### config.mk
export PLATFORM = asap7
export DESIGN_NAME = uart_baud_gen
export DESIGN_NICKNAME = d
export VERILOG_FILES = /design/src/rtl/uart_baud_gen.sv
export SDC_FILE = /design/constraint.sdc
export NUM_CORES = 1
export LEC_CHECK = 0
export BUFFER_PORTS_ARGS = -buffer_cell BUFx3_ASAP7_75t_R
export CELL_PAD_IN_SITES_DETAIL_PLACEMENT = 1
export CELL_PAD_IN_SITES_GLOBAL_PLACEMENT = 1
export CORE_ASPECT_RATIO = 0.7
export CORE_MARGIN = 0.5
export CORE_UTILIZATION = 50
export CORNER = TC
export DETAILED_ROUTE_END_ITERATION = 10
export PLACE_DENSITY = 0.91
export SKIP_LAST_GASP = 1
export SYNTH_ARGS = -nofsm -noshare
export SYNTH_HDL_FRONTEND = slang
export SYNTH_SLANG_ARGS = --single-unit
### constraint.sdc
# times in ps, capacitances in fF
create_clock -name clk_12mhz -period 545 [get_ports clk_12mhz]
set_clock_uncertainty 10 [all_clocks]
set_input_delay 81.75 -clock clk_12mhz [delete_from_list [all_inputs] [get_ports clk_12mhz]]
set_output_delay 81.75 -clock clk_12mhz [all_outputs]
set_load 1 [all_outputs]
### src/rtl/uart_baud_gen.sv
// rtl/uart_baud_gen.sv - fractional-N UART baud generator with oversample, mid-bit and bit-boundary strobes
module uart_baud_gen #(
    parameter int DIV_WIDTH        = 16,
    parameter int FRAC_WIDTH       = 4,
    parameter int OVERSAMPLE       = 16,
    parameter int DEFAULT_DIV_INT  = 78,
    parameter int DEFAULT_DIV_FRAC = 2
) (
    input  logic                  clk_12mhz,
    input  logic                  rst_n,
    input  logic                  en,
    input  logic                  sync_clr,
    input  logic                  cfg_load,
    input  logic [DIV_WIDTH-1:0]  cfg_div_int,
    input  logic [FRAC_WIDTH-1:0] cfg_div_frac,
    output logic                  os_tick,
    output logic                  mid_tick,
    output logic                  baud_tick,
    output logic                  baud_clk,
    output logic                  cfg_pending
);

    localparam int OS_W = $clog2(OVERSAMPLE);

    logic [DIV_WIDTH-1:0]  div_int_r;
    logic [FRAC_WIDTH-1:0] div_frac_r;
    logic [DIV_WIDTH-1:0]  pend_int;
    logic [FRAC_WIDTH-1:0] pend_frac;
    logic [DIV_WIDTH-1:0]  cnt;
    logic [FRAC_WIDTH-1:0] acc;
    logic [OS_W-1:0]       os_cnt;
    logic                  run;

    logic [DIV_WIDTH-1:0]  eff_int;
    logic [FRAC_WIDTH-1:0] acc_sum;
    logic                  carry;
    logic [DIV_WIDTH:0]    period_m1;
    logic                  clr;
    logic                  period_end;
    logic                  os_mid;
    logic                  os_last;
    logic                  boundary;

    always_comb begin
        eff_int            = (div_int_r == '0) ? DIV_WIDTH'(1) : div_int_r;
        {carry, acc_sum}   = {1'b0, acc} + {1'b0, div_frac_r};
        period_m1          = {1'b0, eff_int} + {{DIV_WIDTH{1'b0}}, carry} - (DIV_WIDTH+1)'(1);
        clr                = ~en | sync_clr;
        // run delays counting by one edge so the first period spans exactly P cycles after enable
        period_end         = run & ~clr & ({1'b0, cnt} == period_m1);
        os_mid             = (os_cnt == OS_W'(OVERSAMPLE/2 - 1));
        os_last            = (os_cnt == OS_W'(OVERSAMPLE - 1));
        boundary           = period_end & os_last;
    end

    always_ff @(posedge clk_12mhz or negedge rst_n) begin
        if (!rst_n) begin
            div_int_r   <= DIV_WIDTH'(DEFAULT_DIV_INT);
            div_frac_r  <= FRAC_WIDTH'(DEFAULT_DIV_FRAC);
            pend_int    <= '0;
            pend_frac   <= '0;
            cfg_pending <= 1'b0;
            cnt         <= '0;
            acc         <= '0;
            os_cnt      <= '0;
            run         <= 1'b0;
            os_tick     <= 1'b0;
            mid_tick    <= 1'b0;
            baud_tick   <= 1'b0;
            baud_clk    <= 1'b0;
        end else begin
            run       <= ~clr;
            os_tick   <= period_end;
            mid_tick  <= period_end & os_mid;
            baud_tick <= boundary;

            if (clr) begin
                cnt      <= '0;
                acc      <= '0;
                os_cnt   <= '0;
                baud_clk <= 1'b0;
            end else if (run) begin
                if (period_end) begin
                    cnt    <= '0;
                    acc    <= acc_sum;
                    os_cnt <= os_cnt + OS_W'(1);
                    if (os_mid)
                        baud_clk <= 1'b1;
                    if (os_last)
                        baud_clk <= 1'b0;
                end else begin
                    cnt <= cnt + DIV_WIDTH'(1);
                end
            end

            // later assignments win: a load on the apply edge stays pending for the next boundary
            if (cfg_load && !en) begin
                div_int_r   <= cfg_div_int;
                div_frac_r  <= cfg_div_frac;
                acc         <= '0;
                cfg_pending <= 1'b0;
            end else begin
                if (cfg_pending && (clr || boundary)) begin
                    div_int_r   <= pend_int;
                    div_frac_r  <= pend_frac;
                    acc         <= '0;
                    cfg_pending <= 1'b0;
                end
                if (cfg_load) begin
                    pend_int    <= cfg_div_int;
                    pend_frac   <= cfg_div_frac;
                    cfg_pending <= 1'b1;
                end
            end
        end
    end

endmodule

### asap7_excerpts/config.mk
# Excerpt of asap7/config.mk
# The design's config.mk overrides what is set with ?=.
export DONT_USE_CELLS          = *x1p*_ASAP7* *xp*_ASAP7*
export DONT_USE_CELLS          += SDF* ICG*
export IO_PLACER_H             ?= M4
export IO_PLACER_V             ?= M5
export PLACE_DENSITY ?= 0.60
export MIN_ROUTING_LAYER       ?= M2
export MIN_CLK_ROUTING_LAYER   ?= M4
export MAX_ROUTING_LAYER       ?= M7
### asap7_excerpts/tech.lef
# Excerpt of asap7/lef/asap7_tech_1x_201209.lef
LAYER M1
  TYPE ROUTING ;
  DIRECTION VERTICAL ;
  PITCH 0.036 ;
  WIDTH 0.018 ;
END M1
LAYER M2
  TYPE ROUTING ;
  DIRECTION HORIZONTAL ;
  WIDTH 0.018 ;
  PITCH 0.045 0.036 ;
END M2
LAYER M3
  TYPE ROUTING ;
  DIRECTION VERTICAL ;
  PITCH 0.036 ;
  WIDTH 0.018 ;
END M3
LAYER M4
  TYPE ROUTING ;
  DIRECTION HORIZONTAL ;
  PITCH 0.048 ;
  WIDTH 0.024 ;
END M4
LAYER M5
  TYPE ROUTING ;
  DIRECTION VERTICAL ;
  PITCH 0.048 ;
  WIDTH 0.024 ;
END M5
LAYER M6
  TYPE ROUTING ;
  DIRECTION HORIZONTAL ;
  PITCH 0.064 ;
  WIDTH 0.032 ;
END M6
LAYER M7
  TYPE ROUTING ;
  DIRECTION VERTICAL ;
  PITCH 0.064 ;
  WIDTH 0.032 ;
  TYPE ROUTING ;
  DIRECTION VERTICAL ;
END M7
# Excerpt of asap7/lef/asap7sc7p5t_28_R_1x_220121a.lef
SITE asap7sc7p5t
  CLASS CORE ;
  SIZE 0.054 BY 0.270 ;
END asap7sc7p5t
### asap7_excerpts/setRC.tcl
# Excerpt of asap7/setRC.tcl
# Resistance in kohm and capacitance in fF, per um of wire. Final timing uses extracted values instead.
set_layer_rc -layer M2 -resistance 4.62311E-02 -capacitance 1.84542E-01
set_layer_rc -layer M3 -resistance 3.63251E-02 -capacitance 1.53955E-01
set_layer_rc -layer M4 -resistance 2.03083E-02 -capacitance 1.89434E-01
set_layer_rc -layer M5 -resistance 1.93005E-02 -capacitance 1.71593E-01
set_layer_rc -layer M6 -resistance 1.18619E-02 -capacitance 1.76146E-01
set_layer_rc -layer M7 -resistance 1.25311E-02 -capacitance 1.47030E-01
set_wire_rc -signal -resistance 3.23151E-02 -capacitance 1.73323E-01
set_wire_rc -clock -resistance 5.13971E-02 -capacitance 1.44549E-01
### asap7_excerpts/cells.lib
/* Parts of the Liberty data used for synthesis and timing (excerpt, values as in the source). It
   holds, for a selection of cell families, the type with the most instances after synthesis of the
   first run. It also covers part of the worst setup path after layout of the first run. Delay
   tables are given for some arcs of that path, cut to the rows and columns near its slews and
   loads. Where several tables fit an arc's edges, the slowest sets its delay; tables that set no
   delay on this path are left out. The other tables are samples, cut to their first index points.
   Units and nominal conditions, the same in each file, are given once. Everything else is left out.
   */
/* asap7/lib/NLDM/asap7sc7p5t_AO_RVT_TT_nldm_211120.lib.gz */
library (asap7sc7p5t_AO_RVT_TT_nldm_211120) {
  delay_model : table_lookup;
  capacitive_load_unit (1,ff);
  leakage_power_unit : "1pW";
  time_unit : "1ps";
  voltage_unit : "1V";
  input_threshold_pct_fall : 50;
  input_threshold_pct_rise : 50;
  nom_temperature : 25;
  nom_voltage : 0.7;
  output_threshold_pct_fall : 50;
  output_threshold_pct_rise : 50;
  slew_lower_threshold_pct_fall : 10;
  slew_lower_threshold_pct_rise : 10;
  slew_upper_threshold_pct_fall : 90;
  slew_upper_threshold_pct_rise : 90;
  operating_conditions (PVT_0P7V_25C) {
    process : 1;
    temperature : 25;
    voltage : 0.7;
  }
  lu_table_template (delay_template_7x7_x1) {
    variable_1 : input_net_transition;
    variable_2 : total_output_net_capacitance;
  }
  cell (AO21x1_ASAP7_75t_R) {
    area : 0.08748;
    leakage_power () {
      value : 121.333;
    }
    pin (Y) {
      direction : output;
      function : "(A1 * A2) + (B)";
    }
    pin (A1) {
      direction : input;
      capacitance : 0.556025;
      rise_capacitance : 0.556025;
      fall_capacitance : 0.547479;
    }
    pin (A2) {
      direction : input;
      capacitance : 0.57002;
      rise_capacitance : 0.57002;
      fall_capacitance : 0.56961;
    }
    pin (B) {
      direction : input;
      capacitance : 0.570737;
      rise_capacitance : 0.56451;
      fall_capacitance : 0.570737;
    }
  }
  cell (AOI21x1_ASAP7_75t_R) {
    area : 0.11664;
    pin (Y) {
      direction : output;
      function : "(!A1 * !B) + (!A2 * !B)";
      timing () {
        related_pin : "A1";
        timing_sense : negative_unate;
        timing_type : combinational;
        cell_fall (delay_template_7x7_x1) {
          index_1 ("40, 80");
          index_2 ("0.72, 1.44");
          values ( \
            "15.9235, 19.3821", \
            "20.5863, 25.2465" \
          );
        }
      }
    }
    pin (A1) {
      direction : input;
      capacitance : 1.11252;
      rise_capacitance : 1.09883;
      fall_capacitance : 1.11252;
    }
    pin (A2) {
      direction : input;
      capacitance : 0.963289;
      rise_capacitance : 0.963289;
      fall_capacitance : 0.962465;
    }
    pin (B) {
      direction : input;
      capacitance : 1.13437;
      rise_capacitance : 1.13437;
      fall_capacitance : 1.1324;
    }
  }
}
/* asap7/lib/NLDM/asap7sc7p5t_INVBUF_RVT_TT_nldm_220122.lib.gz */
library (asap7sc7p5t_INVBUF_RVT_TT_nldm_211120) {
  lu_table_template (delay_template_7x7_x1) {
    variable_1 : input_net_transition;
    variable_2 : total_output_net_capacitance;
  }
  cell (BUFx6f_ASAP7_75t_R) {
    area : 0.1458;
    pin (Y) {
      direction : output;
      function : "A";
      timing () {
        related_pin : "A";
        timing_sense : positive_unate;
        timing_type : combinational;
        cell_rise (delay_template_7x7_x1) {
          index_1 ("40, 80");
          index_2 ("11.52, 23.04");
          values ( \
            "31.4782, 39.4574", \
            "38.4662, 46.4557" \
          );
        }
      }
    }
    pin (A) {
      direction : input;
      capacitance : 1.20287;
      rise_capacitance : 1.20169;
      fall_capacitance : 1.20287;
    }
  }
}
/* asap7/lib/NLDM/asap7sc7p5t_OA_RVT_TT_nldm_211120.lib.gz */
library (asap7sc7p5t_OA_RVT_TT_nldm_211120) {
  lu_table_template (delay_template_7x7_x1) {
    variable_1 : input_net_transition;
    variable_2 : total_output_net_capacitance;
  }
  cell (OA31x2_ASAP7_75t_R) {
    area : 0.2187;
    pin (Y) {
      direction : output;
      function : "(A1 * B1) + (A2 * B1) + (A3 * B1)";
      timing () {
        related_pin : "A1";
        timing_sense : positive_unate;
        timing_type : combinational;
        cell_fall (delay_template_7x7_x1) {
          index_1 ("20, 40");
          index_2 ("5.76, 11.52, 23.04");
          values ( \
            "36.925, 47.0747, 66.1592", \
            "40.5033, 50.7221, 69.6559" \
          );
        }
      }
    }
    pin (A1) {
      direction : input;
      capacitance : 0.881756;
      rise_capacitance : 0.865563;
      fall_capacitance : 0.881756;
    }
    pin (A2) {
      direction : input;
      capacitance : 0.886317;
      rise_capacitance : 0.871746;
      fall_capacitance : 0.886317;
    }
    pin (A3) {
      direction : input;
      capacitance : 1.06364;
      rise_capacitance : 1.06364;
      fall_capacitance : 1.06217;
    }
    pin (B1) {
      direction : input;
      capacitance : 0.5018;
      rise_capacitance : 0.5018;
      fall_capacitance : 0.494049;
    }
  }
}
/* asap7/lib/NLDM/asap7sc7p5t_SEQ_RVT_TT_nldm_220123.lib */
library (asap7sc7p5t_SEQ_RVT_TT_nldm_220123) {
  lu_table_template (delay_template_7x7) {
    variable_1 : input_net_transition;
    variable_2 : total_output_net_capacitance;
  }
  power_lut_template (passive_power_template_7x1) {
    variable_1 : input_transition_time;
  }
  cell (DFFASRHQNx1_ASAP7_75t_R) {
    area : 0.37908;
    leakage_power () {
      value : 288.555;
    }
    pin (QN) {
      direction : output;
      function : "IQN";
      timing () {
        related_pin : "CLK";
        timing_sense : non_unate;
        timing_type : rising_edge;
        cell_fall (delay_template_7x7) {
          index_1 ("20, 40, 80");
          index_2 ("1.44, 2.88, 5.76");
          values ( \
            "63.2169, 72.3062, 85.7377", \
            "68.8819, 77.9739, 91.4094", \
            "77.1001, 86.1947, 99.6339" \
          );
        }
      }
    }
    pin (CLK) {
      direction : input;
      capacitance : 0.462899;
      rise_capacitance : 0.462899;
      fall_capacitance : 0.461096;
      internal_power () {
        when : "(!D * !RESETN * !SETN * !QN)";
        rise_power (passive_power_template_7x1) {
          index_1 ("5, 10, 20");
          values ( \
            "0.267014, 0.264108, 0.259228" \
          );
        }
      }
    }
    pin (D) {
      direction : input;
      capacitance : 0.561679;
      rise_capacitance : 0.561679;
      fall_capacitance : 0.558755;
    }
    pin (RESETN) {
      direction : input;
      capacitance : 0.73979;
      rise_capacitance : 0.73979;
      fall_capacitance : 0.737324;
    }
    pin (SETN) {
      direction : input;
      capacitance : 1.07945;
      rise_capacitance : 1.07724;
      fall_capacitance : 1.07945;
    }
    ff (IQN,IQNN) {
      clear : "!SETN";
      clocked_on : "CLK";
      next_state : "!D";
      preset : "!RESETN";
    }
  }
}
/* asap7/lib/NLDM/asap7sc7p5t_SIMPLE_RVT_TT_nldm_211120.lib.gz */
library (asap7sc7p5t_SIMPLE_RVT_TT_nldm_211120) {
  lu_table_template (delay_template_7x7_x1) {
    variable_1 : input_net_transition;
    variable_2 : total_output_net_capacitance;
  }
  cell (AND2x2_ASAP7_75t_R) {
    area : 0.08748;
    pin (Y) {
      direction : output;
      function : "(A * B)";
      timing () {
        related_pin : "B";
        timing_sense : positive_unate;
        timing_type : combinational;
        cell_fall (delay_template_7x7_x1) {
          index_1 ("40, 80, 160");
          index_2 ("1.44, 2.88, 5.76");
          values ( \
            "30.8326, 34.0313, 39.3245", \
            "39.9316, 43.3393, 48.9381", \
            "52.7046, 56.5145, 62.5248" \
          );
        }
      }
    }
    pin (A) {
      direction : input;
      capacitance : 0.483326;
      rise_capacitance : 0.483326;
      fall_capacitance : 0.470103;
    }
    pin (B) {
      direction : input;
      capacitance : 0.526322;
      rise_capacitance : 0.526025;
      fall_capacitance : 0.526322;
    }
  }
  cell (FAx1_ASAP7_75t_R) {
    area : 0.20412;
    pin (CON) {
      direction : output;
      function : "(!A * !B) + (!A * !CI) + (!B * !CI)";
      timing () {
        related_pin : "CI";
        timing_sense : negative_unate;
        timing_type : combinational;
        when : "(!A * B)";
        cell_rise (delay_template_7x7_x1) {
          index_1 ("10, 20");
          index_2 ("0.72, 1.44");
          values ( \
            "20.0723, 25.8776", \
            "23.0903, 28.9828" \
          );
        }
      }
    }
    pin (SN) {
      direction : output;
      function : "(A * B * !CI) + (A * !B * CI) + (!A * B * CI) + (!A * !B * !CI)";
    }
    pin (A) {
      direction : input;
      capacitance : 1.82696;
      rise_capacitance : 1.82329;
      fall_capacitance : 1.82696;
    }
    pin (B) {
      direction : input;
      capacitance : 1.99671;
      rise_capacitance : 1.99586;
      fall_capacitance : 1.99671;
    }
    pin (CI) {
      direction : input;
      capacitance : 1.49446;
      rise_capacitance : 1.4923;
      fall_capacitance : 1.49446;
    }
  }
  cell (NOR2x1_ASAP7_75t_R) {
    area : 0.08748;
    leakage_power () {
      value : 82.0628;
    }
    pin (Y) {
      direction : output;
      function : "(!A * !B)";
    }
    pin (A) {
      direction : input;
      capacitance : 1.00136;
      rise_capacitance : 0.963743;
      fall_capacitance : 1.00136;
    }
    pin (B) {
      direction : input;
      capacitance : 1.01718;
      rise_capacitance : 1.01718;
      fall_capacitance : 1.01471;
    }
  }
  cell (OR5x1_ASAP7_75t_R) {
    area : 0.11664;
    pin (Y) {
      direction : output;
      function : "(A) + (B) + (C) + (D) + (E)";
      timing () {
        related_pin : "D";
        timing_sense : positive_unate;
        timing_type : combinational;
        cell_fall (delay_template_7x7_x1) {
          index_1 ("5, 10");
          index_2 ("1.44, 2.88");
          values ( \
            "49.2115, 56.4954", \
            "50.3696, 57.6235" \
          );
        }
      }
    }
    pin (A) {
      direction : input;
      capacitance : 0.516661;
      rise_capacitance : 0.516661;
      fall_capacitance : 0.515297;
    }
    pin (B) {
      direction : input;
      capacitance : 0.469667;
      rise_capacitance : 0.458156;
      fall_capacitance : 0.469667;
    }
    pin (C) {
      direction : input;
      capacitance : 0.468006;
      rise_capacitance : 0.456165;
      fall_capacitance : 0.468006;
    }
    pin (D) {
      direction : input;
      capacitance : 0.468636;
      rise_capacitance : 0.457041;
      fall_capacitance : 0.468636;
    }
    pin (E) {
      direction : input;
      capacitance : 0.505944;
      rise_capacitance : 0.493509;
      fall_capacitance : 0.505944;
    }
  }
}
# == The excerpt's cells in the synthesized netlist of the first run ==
# synth_cell_usage
cell,n,total_area_um2
DFFASRHQNx1,70,26.536
AO21x1,53,4.636
NOR2x1,46,4.024
AOI21x1,24,2.799
AND2x2,14,1.225
BUFx6f,5,0.729
OR5x1,4,0.467
OA31x2,2,0.437
FAx1,2,0.408
types not in the excerpt (28),219,22.278
total,439,63.540

# == Slew, load and delay along the final worst setup path of the first run ==
# Loads are pin plus wire capacitance. Wire resistance can move a delay away from a plain table lookup.
# layout_launch
path_kind,reg2reg
launch_clk_at_ps,63.4
# layout_path_arcs
cell,arc,edge_in_out,wire_delay_in_ps,input_transition_ps,output_load_fF,arc_delay_ps
DFFASRHQNx1,CLK -> QN,rise -> fall,0.0,22.5,2.53,70.7
OR2x2,A -> Y,fall -> fall,0.2,36.2,1.58,31.3
FAx1,CI -> CON,fall -> rise,0.1,12.1,0.68,20.4
INVx1,A -> Y,rise -> fall,0.0,38.5,2.65,23.0
MAJx2,C -> Y,fall -> fall,0.2,26.8,2.86,36.8
OAI21x1,A2 -> Y,fall -> rise,0.2,18.0,5.93,33.9
AOI221x1,A1 -> Y,rise -> fall,0.6,59.8,1.73,38.3
AND2x2,B -> Y,fall -> fall,0.1,43.5,0.58,29.7
OR5x1,D -> Y,fall -> fall,0.0,8.2,1.74,51.4
OA31x2,A1 -> Y,fall -> fall,0.2,24.1,16.25,50.5
OAI21x1,A2 -> Y,fall -> rise,9.5,75.2,3.63,38.0
BUFx6f,A -> Y,rise -> rise,0.2,48.7,21.81,36.6
AOI21x1,A1 -> Y,rise -> fall,7.1,46.0,0.83,17.2
# layout_capture
arrival_ps,559.7
t_required_ps,591.1
path_slack_ps,31.4

==> results of run 1 <==
[kinds of logic after synthesis]
family,after synthesis,synth area share [%]
AND/OR/NAND/NOR,160,23.5
AO/OA/AOI/OAI,127,21.8
flip-flops,70,41.8
buffers and inverters,51,5.16
XOR/XNOR,27,6.86
adder cells (fa/ha/maj),3,0.849
other,1,0.0688
[layout make-up]
cell class | count | area (µm²) | share of cell area (%)
timing repair buffer | 36 | 3.21 | 4.50
inverter | 29 | 1.27 | 1.78
tap | 68 | 1.98 | 2.78
clock inverter | 3 | 0.248 | 0.348
tie | 70 | 3.06 | 4.30
sequential | 70 | 26.5 | 37.3
multi-input combinational | 317 | 33.7 | 47.3
clock buffer | 12 | 1.24 | 1.74
[worst paths after layout]
check                               endpoint  slack [ps]  cells past startpoint
min in group clk_12mhz           pend_int[9]          26                      2
worst max register to register  div_int_r[7]          31                     12
worst max-delay path            div_int_r[7]          31                     12
max in group asynchronous       div_int_r[7]         398                      2
worst min register to register      baud_clk          53                      1
worst min-delay path                  cnt[8]          18                      1
[cell usage after synthesis, types with 2 or more instances]
cell type and number:
AND2x2 14, AND3x1 26, AO32x1 2, XNOR2x2 15, INVx1 29, OR5x1 4
OAI21x1 7, OA211x2 23, OR3x1 12, AOI21x1 24, AO211x2 2, DFFASRHQNx1 70
OA31x2 2, BUFx3 3, AND4x1 10, OA21x2 8, BUFx6f 5, OR2x2 7
NAND3x1 3, AND3x4 2, OR4x1 7, AO22x1 2, BUFx2 14, XOR2x2 10
AO21x1 53, AND5x1 5, NOR2x1 46, FAx1 2, NAND2x1 24
[flip-flops by register name (all words and copies together) (netlist names)]
signal and cells:
os_tick 1, mid_tick 1, acc 4, cfg_pending 1
div_frac_r 4, baud_clk 1, baud_tick 1, cnt 16
div_int_r 16, os_cnt 4, run 1, pend_int 16
pend_frac 4
[per-layer routing]
metal / wire (µm) / track usage, % / part of all wire [%]
M7: 0 / 0 / 0
M4: 92 / 3.36 / 7.2
M3: 630 / 21.7 / 49
M6: 0 / 0 / 0
M5: 17 / 2.27 / 1.3
M2: 537 / 27.0 / 42
[layout by cell type, fill, tap and decap left out, types with 3 or more instances in the layout]
master and count:
XOR2x2 10, TIEHIx1 70, AOI21x1 24, OR4x1 7
BUFx3 35, AND3x1 26, BUFx4 9, OA21x2 8
OA211x2 23, DFFASRHQNx1 70, AO21x1 53, NAND3x1 3
AND4x1 10, INVx1 29, OAI21x1 7, AND5x1 5
NOR2x1 46, OR3x1 12, OR2x2 7, XNOR2x2 15
AND2x2 14, NAND2x1 24, OR5x1 4
[metrics by stage]
stage / setup WS [ps] / total power [W] / util, % / hold slack, ps / cell area (µm²)
after CTS: 39.4 / 0.000342 / 57.9 / 24.9 / 71.2
after floorplan: 92.1 / 0.000230 / - / 45.1 / 66.6
after global placement: 52.7 / 0.000244 / 56.7 / 53.5 / 69.7
final: 31.4 / 0.000341 / 57.9 / 18.3 / 71.2
after global routing: 16.5 / 0.000353 / 57.9 / 20.1 / 71.2
after detailed placement: 46.0 / 0.000247 / 56.7 / 54.1 / 69.7
[power groups by stage]
stage | combinational [W] | clock (W) | sequential, W
5_1_grt | 0.000104 | 0.000102 | 0.000147
6_report | 0.0000985 | 0.0000962 | 0.000146
4_1_cts | 0.0000984 | 0.0000974 | 0.000146
3_3_place_gp | 0.0000956 | 0 | 0.000148
2_1_floorplan | 0.0000853 | 0 | 0.000145
3_5_place_dp | 0.0000981 | 0 | 0.000149
==> qor.yml, run 1 <==
status: "finished clean"
max_cap_violations: 0
dp_cells: 590
pin_count: 30
die_h_um: 10.4
setup_viol: 0
cpMostUsedCell: "OAI21x1"
grt_pass1_wl_um: 2120
vdd_drop_max_v: 0.00126
fillers: 867
yosysSeqAreaShare_pct: 41.8
syn_area_um2: 63.5
wl_um: 1280
report.final.slew_viol_count: 0
netlist.top_cell.by_area: "DFFASRHQNx1"
final_antenna_net_count: 0
clockRootBuffer: "BUFx4"
hp-class: "in -> async"
yosysWarnings: 1
reg2reg_from: "acc[0]"
clk_pin_slew_ps: 23
end_kind: "flip-flop"
crit_buf_inv: 2
yosys_register_bits: 70
critPathTopFamily: "compound AO/OA/AOI/OAI gates"
ctsResizeCount: 0
period_share_pct: 94.2
clkPwrFrac_pct: 28.2
worst_pin_slew_ps: 198
drt_iter0_markers: 153
relSlewSlack_pct: 38.1
period_needed_ps: 514
p_per_area_mw_per_mm2: 4780
comb_power_share_pct: 28.9
startpoint: "acc[0]"
rsz0062_at_grt: "false"
cp_max_fo: 23
worstPathCellList: "OR2x2 > FAx1 > INVx1 > MAJx2 > OAI21x1 > AOI221x1 > AND2x2 > OR5x1 > OA31x2 > OAI21x1 > BUFx6f > AOI21x1"
cts.hold.buffers_added: 0
die_w_um: 14.5
numCtsBuffers: 9
synthCells: 439
routed_via_density: 7.17
core-area_um2: 123
netlist_top_cells_area: "DFFASRHQNx1 42%, AO21x1 7.3%, NOR2x1 6.3%"
ys_types: 37
internal_power_w: 0.000219
remaining_drc_errors: 0
clock_latency_ps: 64
post_drt_wl_per_cell_um: 2.11
gp_congestion: 0.551
slowest_delay_ps: 71
yosysTopAreaCellShare_pct: 41.8
num_vias: 4335
p_seq_share_pct: 42.8
dieArea_um2: 151
grt_start_max_net_pins: 61
switching_share_pct: 35.6
io_buffers: 29
start_kind: "flip-flop"
area_growth_pct: 12.1
crit_arrival_ps: 560
worstPathRequired_ps: 591
dp_hpwl_um: 985
max_freq_mhz: 1950
synthArstFlopShare_pct: 100
num_antenna_cells: 0
p_leak_nw: 47.3
postCtsSetupBuffers: 0
htreeDepth: 3
grt.overflow.total: 0
cts_tree: "done"
drive_above_1_share_pct: 25.1
hold_viol: 0
avgSynthCellArea_um2: 0.145
rows: 34
nets: 560
crit_type: "reg -> reg"
first_pass_iters: 4
slowest_stage: "DFFASRHQNx1"
final.setup.tns_ps: 0
cts_max_path_buffers: 2
initial_utilization_pct: 51.7
grt_pass1_vias: 4294
final_cells: 605
synth_ff_type: "DFFASRHQNx1"
p_sw_w: 0.000121
numClockSinks: 70
gr-usage-all-layers_pct: 11.1
Power figures use the tool's default switching activity.
==> inputs of run 2 (changes only) <==
--- a/config.mk
+++ b/config.mk
@@ -5,6 +5,8 @@
 export SDC_FILE = /design/constraint.sdc
 export NUM_CORES = 1
 export LEC_CHECK = 0
+export ABC_AREA = 1
+export ABC_CLOCK_PERIOD_IN_PS = 545
 export BUFFER_PORTS_ARGS = -buffer_cell BUFx3_ASAP7_75t_R
 export CELL_PAD_IN_SITES_DETAIL_PLACEMENT = 1
 export CELL_PAD_IN_SITES_GLOBAL_PLACEMENT = 1
@@ -13,7 +15,7 @@
 export CORE_UTILIZATION = 50
 export CORNER = TC
 export DETAILED_ROUTE_END_ITERATION = 10
-export PLACE_DENSITY = 0.91
+export PLACE_DENSITY = 0.92
 export SKIP_LAST_GASP = 1
 export SYNTH_ARGS = -nofsm -noshare
 export SYNTH_HDL_FRONTEND = slang
==> run 2 against run 1 <==
Register-to-register slack worse by 21 ps. Sequential power about the same. First-iteration DRC count down 48%. Final area up 9.2%. Critical path depth is 6 higher. Combinational power up 59%. Synthesized area grew 7.8%. Sequential share of layout area shrank 3.1 points. Fmax fell by 4.0%. Critical endpoint is now os_cnt[3].
==> qor.yml, run 2 <==
min_delay_path_depth: 2
clock_latency_ps: 65  # was 64 ps
die_w_um: 15.0  # was 14.5 µm
report.final.slew_viol_count: 0  # unchanged
worstPathRequired_ps: 586  # was 591 ps
start_kind: "flip-flop"  # unchanged
yosysTopAreaCellShare_pct: 38.8  # was 41.8%
synthArstFlopShare_pct: 100  # unchanged
rows: 36  # was 34
final_antenna_net_count: 0  # unchanged
gr-usage-all-layers_pct: 10.8  # was 11.1%
p_per_area_mw_per_mm2: 5290  # was 4780 mW/mm²
numClockSinks: 70  # unchanged
wl_m4_um: 118  # was 92 µm
worst_pin_slew_ps: 236  # was 198 ps
yosysSeqAreaShare_pct: 38.8  # was 41.8%
period_needed_ps: 535  # was 514 ps
hold_viol: 0  # unchanged
wl_m2_um: 533  # was 537 µm
synthCells: 509  # was 439
internal_power_w: 0.000242  # was 0.000219 W
grt_start_max_net_pins: 71  # was 61
die_h_um: 10.8  # was 10.4 µm
multi_input_area_um2: 37.7  # was 33.7 µm²
num_vias: 4555  # was 4335
hp-start: "cfg_div_int[15]"
period_share_pct: 98.1  # was 94.2%
netlist_top_cells_area: "DFFASRHQNx1 39%, NOR2x1 9.8%, NAND2x1 8.8%"  # was DFFASRHQNx1 42%, AO21x1 7.3%, NOR2x1 6.3%
grt_pass1_vias: 4510  # was 4294
cpMostUsedCell: "OAI21x1"  # unchanged
cp_max_fo: 17  # was 23
routed_via_density: 6.61  # was 7.17
vdd_drop_max_v: 0.00155  # was 0.00126 V
slowest_stage: "DFFASRHQNx1"  # unchanged
worstPathCellList: "OR2x2 > FAx1 > INVx1 > AO21x1 > AOI21x1 > BUFx3 > NOR2x2 > NAND2x2 > BUFx3 > OAI21x1 > AOI21x1 > OAI21x1 > NOR2x1 > NAND2x2 > OAI21x1 > BUFx4f > AO21x1 > AND2x2"  # was OR2x2 > FAx1 > INVx1 > MAJx2 > OAI21x1 > AOI221x1 > AND2x2 > OR5x1 > OA31x2 > OAI21x1 > BUFx6f > AOI21x1
crit_arrival_ps: 576  # was 560 ps
rrSetupSlack_ps: 10  # was 31 ps
reg2reg_from: "div_frac_r[0]"  # was acc[0]
p_seq_share_pct: 36.0  # was 42.8%
crit_buf_inv: 4  # was 2
nets: 639  # was 560
final_cell_mix: "77 x NOR2x1, 70 x DFFASRHQNx1, 70 x TIEHIx1"  # was 70 x DFFASRHQNx1, 70 x TIEHIx1, 53 x AO21x1
clk_pin_slew_ps: 25  # was 23 ps
max_cap_violations: 0  # unchanged
startpoint: "div_frac_r[0]"  # was acc[0]
ys_types: 30  # was 37
wl_um: 1350  # was 1280 µm
end_kind: "flip-flop"  # unchanged
drive_above_1_share_pct: 18.8  # was 25.1%
p_leak_nw: 50.0  # was 47.3 nW
yosysWarnings: 1  # unchanged
final.setup.tns_ps: 0  # unchanged
clkPwrFrac_pct: 25.9  # was 28.2%
fillers: 986  # was 867
numCtsBuffers: 9  # unchanged
pin_count: 30  # unchanged
switching_share_pct: 41.2  # was 35.6%
worst-path-stages: 18  # was 12
synthTopCellsByCount: "77 x NOR2x1, 70 x DFFASRHQNx1, 69 x NAND2x1"  # was 70 x DFFASRHQNx1, 53 x AO21x1, 46 x NOR2x1
synth_ff_type: "DFFASRHQNx1"  # unchanged
grt_pass1_wl_um: 2210  # was 2120 µm
synth.most_common_cell: "NOR2x1"  # was DFFASRHQNx1
regArea_um2: 26.5  # unchanged
relSlewSlack_pct: 26.1  # was 38.1%
yosys_register_bits: 70  # unchanged
clockRootBuffer: "BUFx4"  # unchanged
htreeDepth: 3  # unchanged
first_pass_iters: 2  # was 4
dp_cells: 668  # was 590
status: "finished clean"  # unchanged
cts_tree: "done"  # unchanged
avgSynthCellArea_um2: 0.135  # was 0.145 µm²
io_buffers: 29  # unchanged
initial_utilization_pct: 50.6  # was 51.7%
crit_type: "reg -> reg"  # unchanged
grt.overflow.total: 0  # unchanged
dp_hpwl_um: 1010  # was 985 µm
syn_area_um2: 68.5  # was 63.5 µm²
cp-endpoint: "os_cnt[3]"  # was div_int_r[7]
remaining_drc_errors: 0  # unchanged
final_cells: 689  # was 605
slowest_delay_ps: 71  # about the same
max_freq_mhz: 1870  # was 1950 MHz
setup_viol: 0  # unchanged
post_drt_wl_per_cell_um: 1.96  # was 2.11 µm
cts.hold.buffers_added: 0  # unchanged
num_antenna_cells: 0  # unchanged
wl_m3_um: 680  # was 630 µm
critPathTopFamily: "simple AND/OR/NAND/NOR gates"  # was compound AO/OA/AOI/OAI gates
hp-class: "in -> reg"  # was in -> async
comb_power_share_pct: 38.1  # was 28.9%
drt_iter0_markers: 80  # was 153
cts_max_path_buffers: 2  # unchanged
area_growth_pct: 13.6  # was 12.1%
core-area_um2: 135  # was 123 µm²
top_regs: "cnt: 16 flops, div_int_r: 16 flops, pend_int: 16 flops"  # unchanged
reg2reg_depth: 18  # was 12
gp_congestion: 0.572  # was 0.551
final_common_cell: "NOR2x1"
p_sw_w: 0.000169  # was 0.000121 W
worstReg2RegEnd: "os_cnt[3]"  # was div_int_r[7]
dieArea_um2: 162  # was 151 µm²
netlist.top_cell.by_area: "DFFASRHQNx1"  # unchanged
==> run 2: layer usage <==
layer / up-vias / track usage (%) / part of all wire [%]
M6: 0 / 0 / 0
M2: 2556 / 25.9 / 39
M5: 0 / 2.30 / 1.3
M3: 217 / 22.0 / 50
M4: 26 / 2.74 / 8.7
M7: - / 0 / 0
M1: 1756 / - / -
==> run 2: how the worst min path moves through the flow <==
stage / to / slack (ps)
CTS: pend_int[7] / 23
finish: pend_int[15] / 24
global placement: baud_clk / 47
detailed placement: baud_clk / 48
floorplan: baud_clk / 45
global route: pend_int[6] / 20
==> run 2: worst register-to-register path, stage delays in order (launching register included) <==
cell	delay, ps
DFFASRHQNx1	71
OR2x2	34
FAx1	34
INVx1	21
AO21x1	27
AOI21x1	17
BUFx3	33
NOR2x2	27
NAND2x2	31
BUFx3	24
OAI21x1	11
AOI21x1	22
OAI21x1	15
NOR2x1	24
NAND2x2	15
OAI21x1	19
BUFx4f	39
AO21x1	30
AND2x2	21
==> run 2: per-stage QoR <==
step | hold slack (ps) | util [%] | total power (W) | cell area (µm²) | worst slack (ps)
finish | 23.6 | 57.4 | 0.000412 | 77.8 | 10.1
global route | 20.5 | 57.4 | 0.000426 | 77.8 | -3.05
global placement | 46.6 | 55.7 | 0.000300 | 75.5 | 25.0
floorplan | 44.8 | - | 0.000282 | 71.5 | 8.24
detailed placement | 47.8 | 55.7 | 0.000303 | 75.5 | 6.75
CTS | 23.5 | 57.0 | 0.000409 | 77.2 | 5.29
==> run 2: what timing repair did <==
action | 4_1_cts | 5_1_grt
setup buffers | 0 | 5
endpoints found under the setup margin | 0 | 32
resized for setup | 0 | 2
==> run 2: cells by family (layout without fill, tap and decap cells) <==
group	after synthesis	count (layout)	synth area share, %
fa+ha+maj	2	2	0.596
simple gates	213	213	30.6
other cells	1	70	0.0639
buf+inv	80	119	6.13
flops	70	70	38.8
compound gates	116	116	17.5
xor+xnor	27	27	6.32
==> run 2: power groups by stage <==
stage | Clock (W) | Sequential (W) | Combinational (W)
after floorplan | 0 | 0.000147 | 0.000135
after global placement | 0 | 0.000151 | 0.000149
after detailed placement | 0 | 0.000151 | 0.000152
after CTS | 0.000107 | 0.000148 | 0.000153
after global routing | 0.000112 | 0.000149 | 0.000164
final | 0.000107 | 0.000148 | 0.000157
==> run 2: area by class of cell <==
| class | count | area share (%) |
|---|---|---|
| multi-input combinational | 358 | 48.5 |
| sequential | 70 | 34.1 |
| timing repair buffer | 42 | 5.06 |
| tie | 70 | 3.94 |
| inverter | 61 | 3.45 |
| tap | 72 | 2.70 |
| clock buffer | 12 | 1.76 |
| clock inverter | 4 | 0.450 |
==> inputs of run 3 (changes only) <==
--- a/config.mk
+++ b/config.mk
@@ -5,9 +5,8 @@
 export SDC_FILE = /design/constraint.sdc
 export NUM_CORES = 1
 export LEC_CHECK = 0
-export ABC_AREA = 1
 export ABC_CLOCK_PERIOD_IN_PS = 545
-export BUFFER_PORTS_ARGS = -buffer_cell BUFx3_ASAP7_75t_R
+export BUFFER_PORTS_ARGS = -buffer_cell BUFx4_ASAP7_75t_R
 export CELL_PAD_IN_SITES_DETAIL_PLACEMENT = 1
 export CELL_PAD_IN_SITES_GLOBAL_PLACEMENT = 1
 export CORE_ASPECT_RATIO = 0.7
@@ -15,7 +14,8 @@
 export CORE_UTILIZATION = 50
 export CORNER = TC
 export DETAILED_ROUTE_END_ITERATION = 10
-export PLACE_DENSITY = 0.92
+export PLACE_DENSITY = 0.91
+export REMOVE_ABC_BUFFERS = 1
 export SKIP_LAST_GASP = 1
 export SYNTH_ARGS = -nofsm -noshare
 export SYNTH_HDL_FRONTEND = slang
==> run 3 against run 2 <==
Global-route usage is 0.32 points lower. Worst hold slack worse by 0.54 ps. Sequential cell count stayed put. Sequential share of layout area is 2.6 points higher.
==> qor.yml, run 3 (synthesis gave the netlist of run 1 again) <==
clk_pin_slew_ps: 24  # was 25 ps
hold_viol: 0  # unchanged
post_drt_wl_per_cell_um: 2.06  # was 1.96 µm
worstPathRequired_ps: 592  # was 586 ps
crit_arrival_ps: 577  # was 576 ps
first_pass_iters: 4  # was 2
grt_start_max_net_pins: 71  # unchanged
period_share_pct: 97.2  # was 98.1%
die_h_um: 10.4  # was 10.8 µm
hp-class: "in -> async"  # was in -> reg
io_buffers: 29  # unchanged
rows: 34  # was 36
vdd_drop_max_v: 0.00146  # was 0.00155 V
core-area_um2: 123  # was 135 µm²
dpl_cell_area_um2: 70.5  # was 75.5 µm²
final_antenna_net_count: 0  # unchanged
gp_congestion: 0.552  # was 0.572
drt_iter0_markers: 115  # was 80
dp_hpwl_um: 903  # was 1010 µm
multi_input_area_um2: 33.7  # was 37.7 µm²
num_vias: 4446  # was 4555
start_kind: "flip-flop"  # unchanged
max_cap_violations: 0  # unchanged
max_freq_mhz: 1890  # was 1870 MHz
gr-usage-all-layers_pct: 10.5  # was 10.8%
fillers: 894  # was 986
numClockSinks: 70  # unchanged
ctsResizeCount: 0  # unchanged
grt_pass1_wl_um: 2050  # was 2210 µm
setup_viol: 0  # unchanged
area_growth_pct: 13.6  # about the same
wl_um: 1250  # was 1350 µm
relSlewSlack_pct: 33.7  # was 26.1%
power_w: 0.000354  # was 0.000412 W
top_regs: "cnt: 16 flops, div_int_r: 16 flops, pend_int: 16 flops"  # unchanged
grt_pass1_vias: 4282  # was 4510
cp_max_fo: 34  # was 17
final_cell_mix: "70 x DFFASRHQNx1, 70 x TIEHIx1, 53 x AO21x1"  # was 77 x NOR2x1, 70 x DFFASRHQNx1, 70 x TIEHIx1
routed_via_density: 7.30  # was 6.61
num_antenna_cells: 0  # unchanged
fin_area_um2: 72.2  # was 77.8 µm²
drive_above_1_share_pct: 25.7  # was 18.8%
regArea_um2: 26.5  # unchanged
cts.hold.buffers_added: 0  # unchanged
report.final.slew_viol_count: 0  # unchanged
htreeDepth: 3  # unchanged
final.setup.tns_ps: 0  # unchanged
grt.overflow.total: 0  # unchanged
clock_latency_ps: 64  # was 65 ps
rsz0062_at_grt: "false"
p_leak_nw: 48.7  # was 50.0 nW
clockRootBuffer: "BUFx4"  # unchanged
numCtsBuffers: 9  # unchanged
period_needed_ps: 530  # was 535 ps
initial_utilization_pct: 51.7  # was 50.6%
end_kind: "flip-flop"  # unchanged
status: "finished clean"  # unchanged
nets: 563  # was 639
pin_count: 30  # unchanged
crit_type: "reg -> reg"  # unchanged
cts_max_path_buffers: 2  # unchanged
die_w_um: 14.5  # was 15.0 µm
cts_tree: "done"  # unchanged
worst_pin_slew_ps: 212  # was 236 ps
p_per_area_mw_per_mm2: 4900  # was 5290 mW/mm²
remaining_drc_errors: 0  # unchanged
dieArea_um2: 151  # was 162 µm²
postCtsSetupBuffers: 0  # unchanged
## run 3: cell count changes in the layout (fill, tap and decap cells not counted), moves of 12 or more
cell | before | now
XOR2x2 | 23 | 10
AND3x1 | 7 | 26
NOR2x1 | 77 | 46
OA211x2 | 0 | 23
NAND2x1 | 68 | 24
OAI21x1 | 34 | 7
NAND3x1 | 15 | 3
BUFx4 | 9 | 38
BUFx3 | 37 | 8
INVx1 | 60 | 29
## run 3: worst max-delay path, stage by stage (launching register included)
cell and delay, ps:
DFFASRHQNx1 72, OR2x2 32, FAx1 22, INVx1 24, MAJx2 38, OAI21x1 35
AOI221x1 39, AND2x2 30, OR5x1 52, OA31x2 64, OAI21x1 29, BUFx6f 38
AOI21x1 18
## run 3: final timing paths
kind,end,cells after the start,slack [ps],from
setup / recovery,div_frac_r[3],12,15,acc[0]
hold / removal,pend_int[8],1,23,rst_n
setup reg to reg,div_frac_r[3],12,15,acc[0]
hold reg to reg,baud_clk,1,54,baud_clk
max in group asynchronous,div_frac_r[1],1,399,rst_n
min in group clk_12mhz,pend_int[1],2,34,cfg_div_int[1]
## run 3: cell type report
cell class,count,area share [%]
flip-flops and latches,70,36.8
repair buffers,39,5.47
well taps,68,2.75
multi-input cells,317,46.6
tie cells,70,4.24
clock buffers,12,1.90
clock inverters,4,0.485
inverters,29,1.76
## run 3: metrics by stage
step	hold WS (ps)	std cells	setup WS, ps	util, %
after floorplan	45.1	486	4.21	-
after global placement	53.5	593	42.4	57.3
after detailed placement	55.1	593	28.9	57.3
after CTS	32.5	609	23.3	58.7
after global routing	28.7	609	0.323	58.7
final	23.0	609	15.0	58.7
## run 3: power by group
part / internal, W / total, W / switching (W)
clock: 0.0000488 / 0.000106 / 0.0000576
combinational: 0.0000522 / 0.000104 / 0.0000517
sequential: 0.000128 / 0.000144 / 0.0000156
total: 0.000229 / 0.000354 / 0.000125
## run 3: routing by layer
| metal | global-route usage, % | up-vias | wire length [µm] |
|---|---|---|---|
| M3 | 20.7 | 238 | 619 |
| M6 | 0 | 0 | 0 |
| M1 | - | 1656 | - |
| M4 | 2.62 | 24 | 109 |
| M2 | 26.6 | 2528 | 511 |
| M7 | 0 | - | 0 |
| M5 | 1.66 | 0 | 13 |
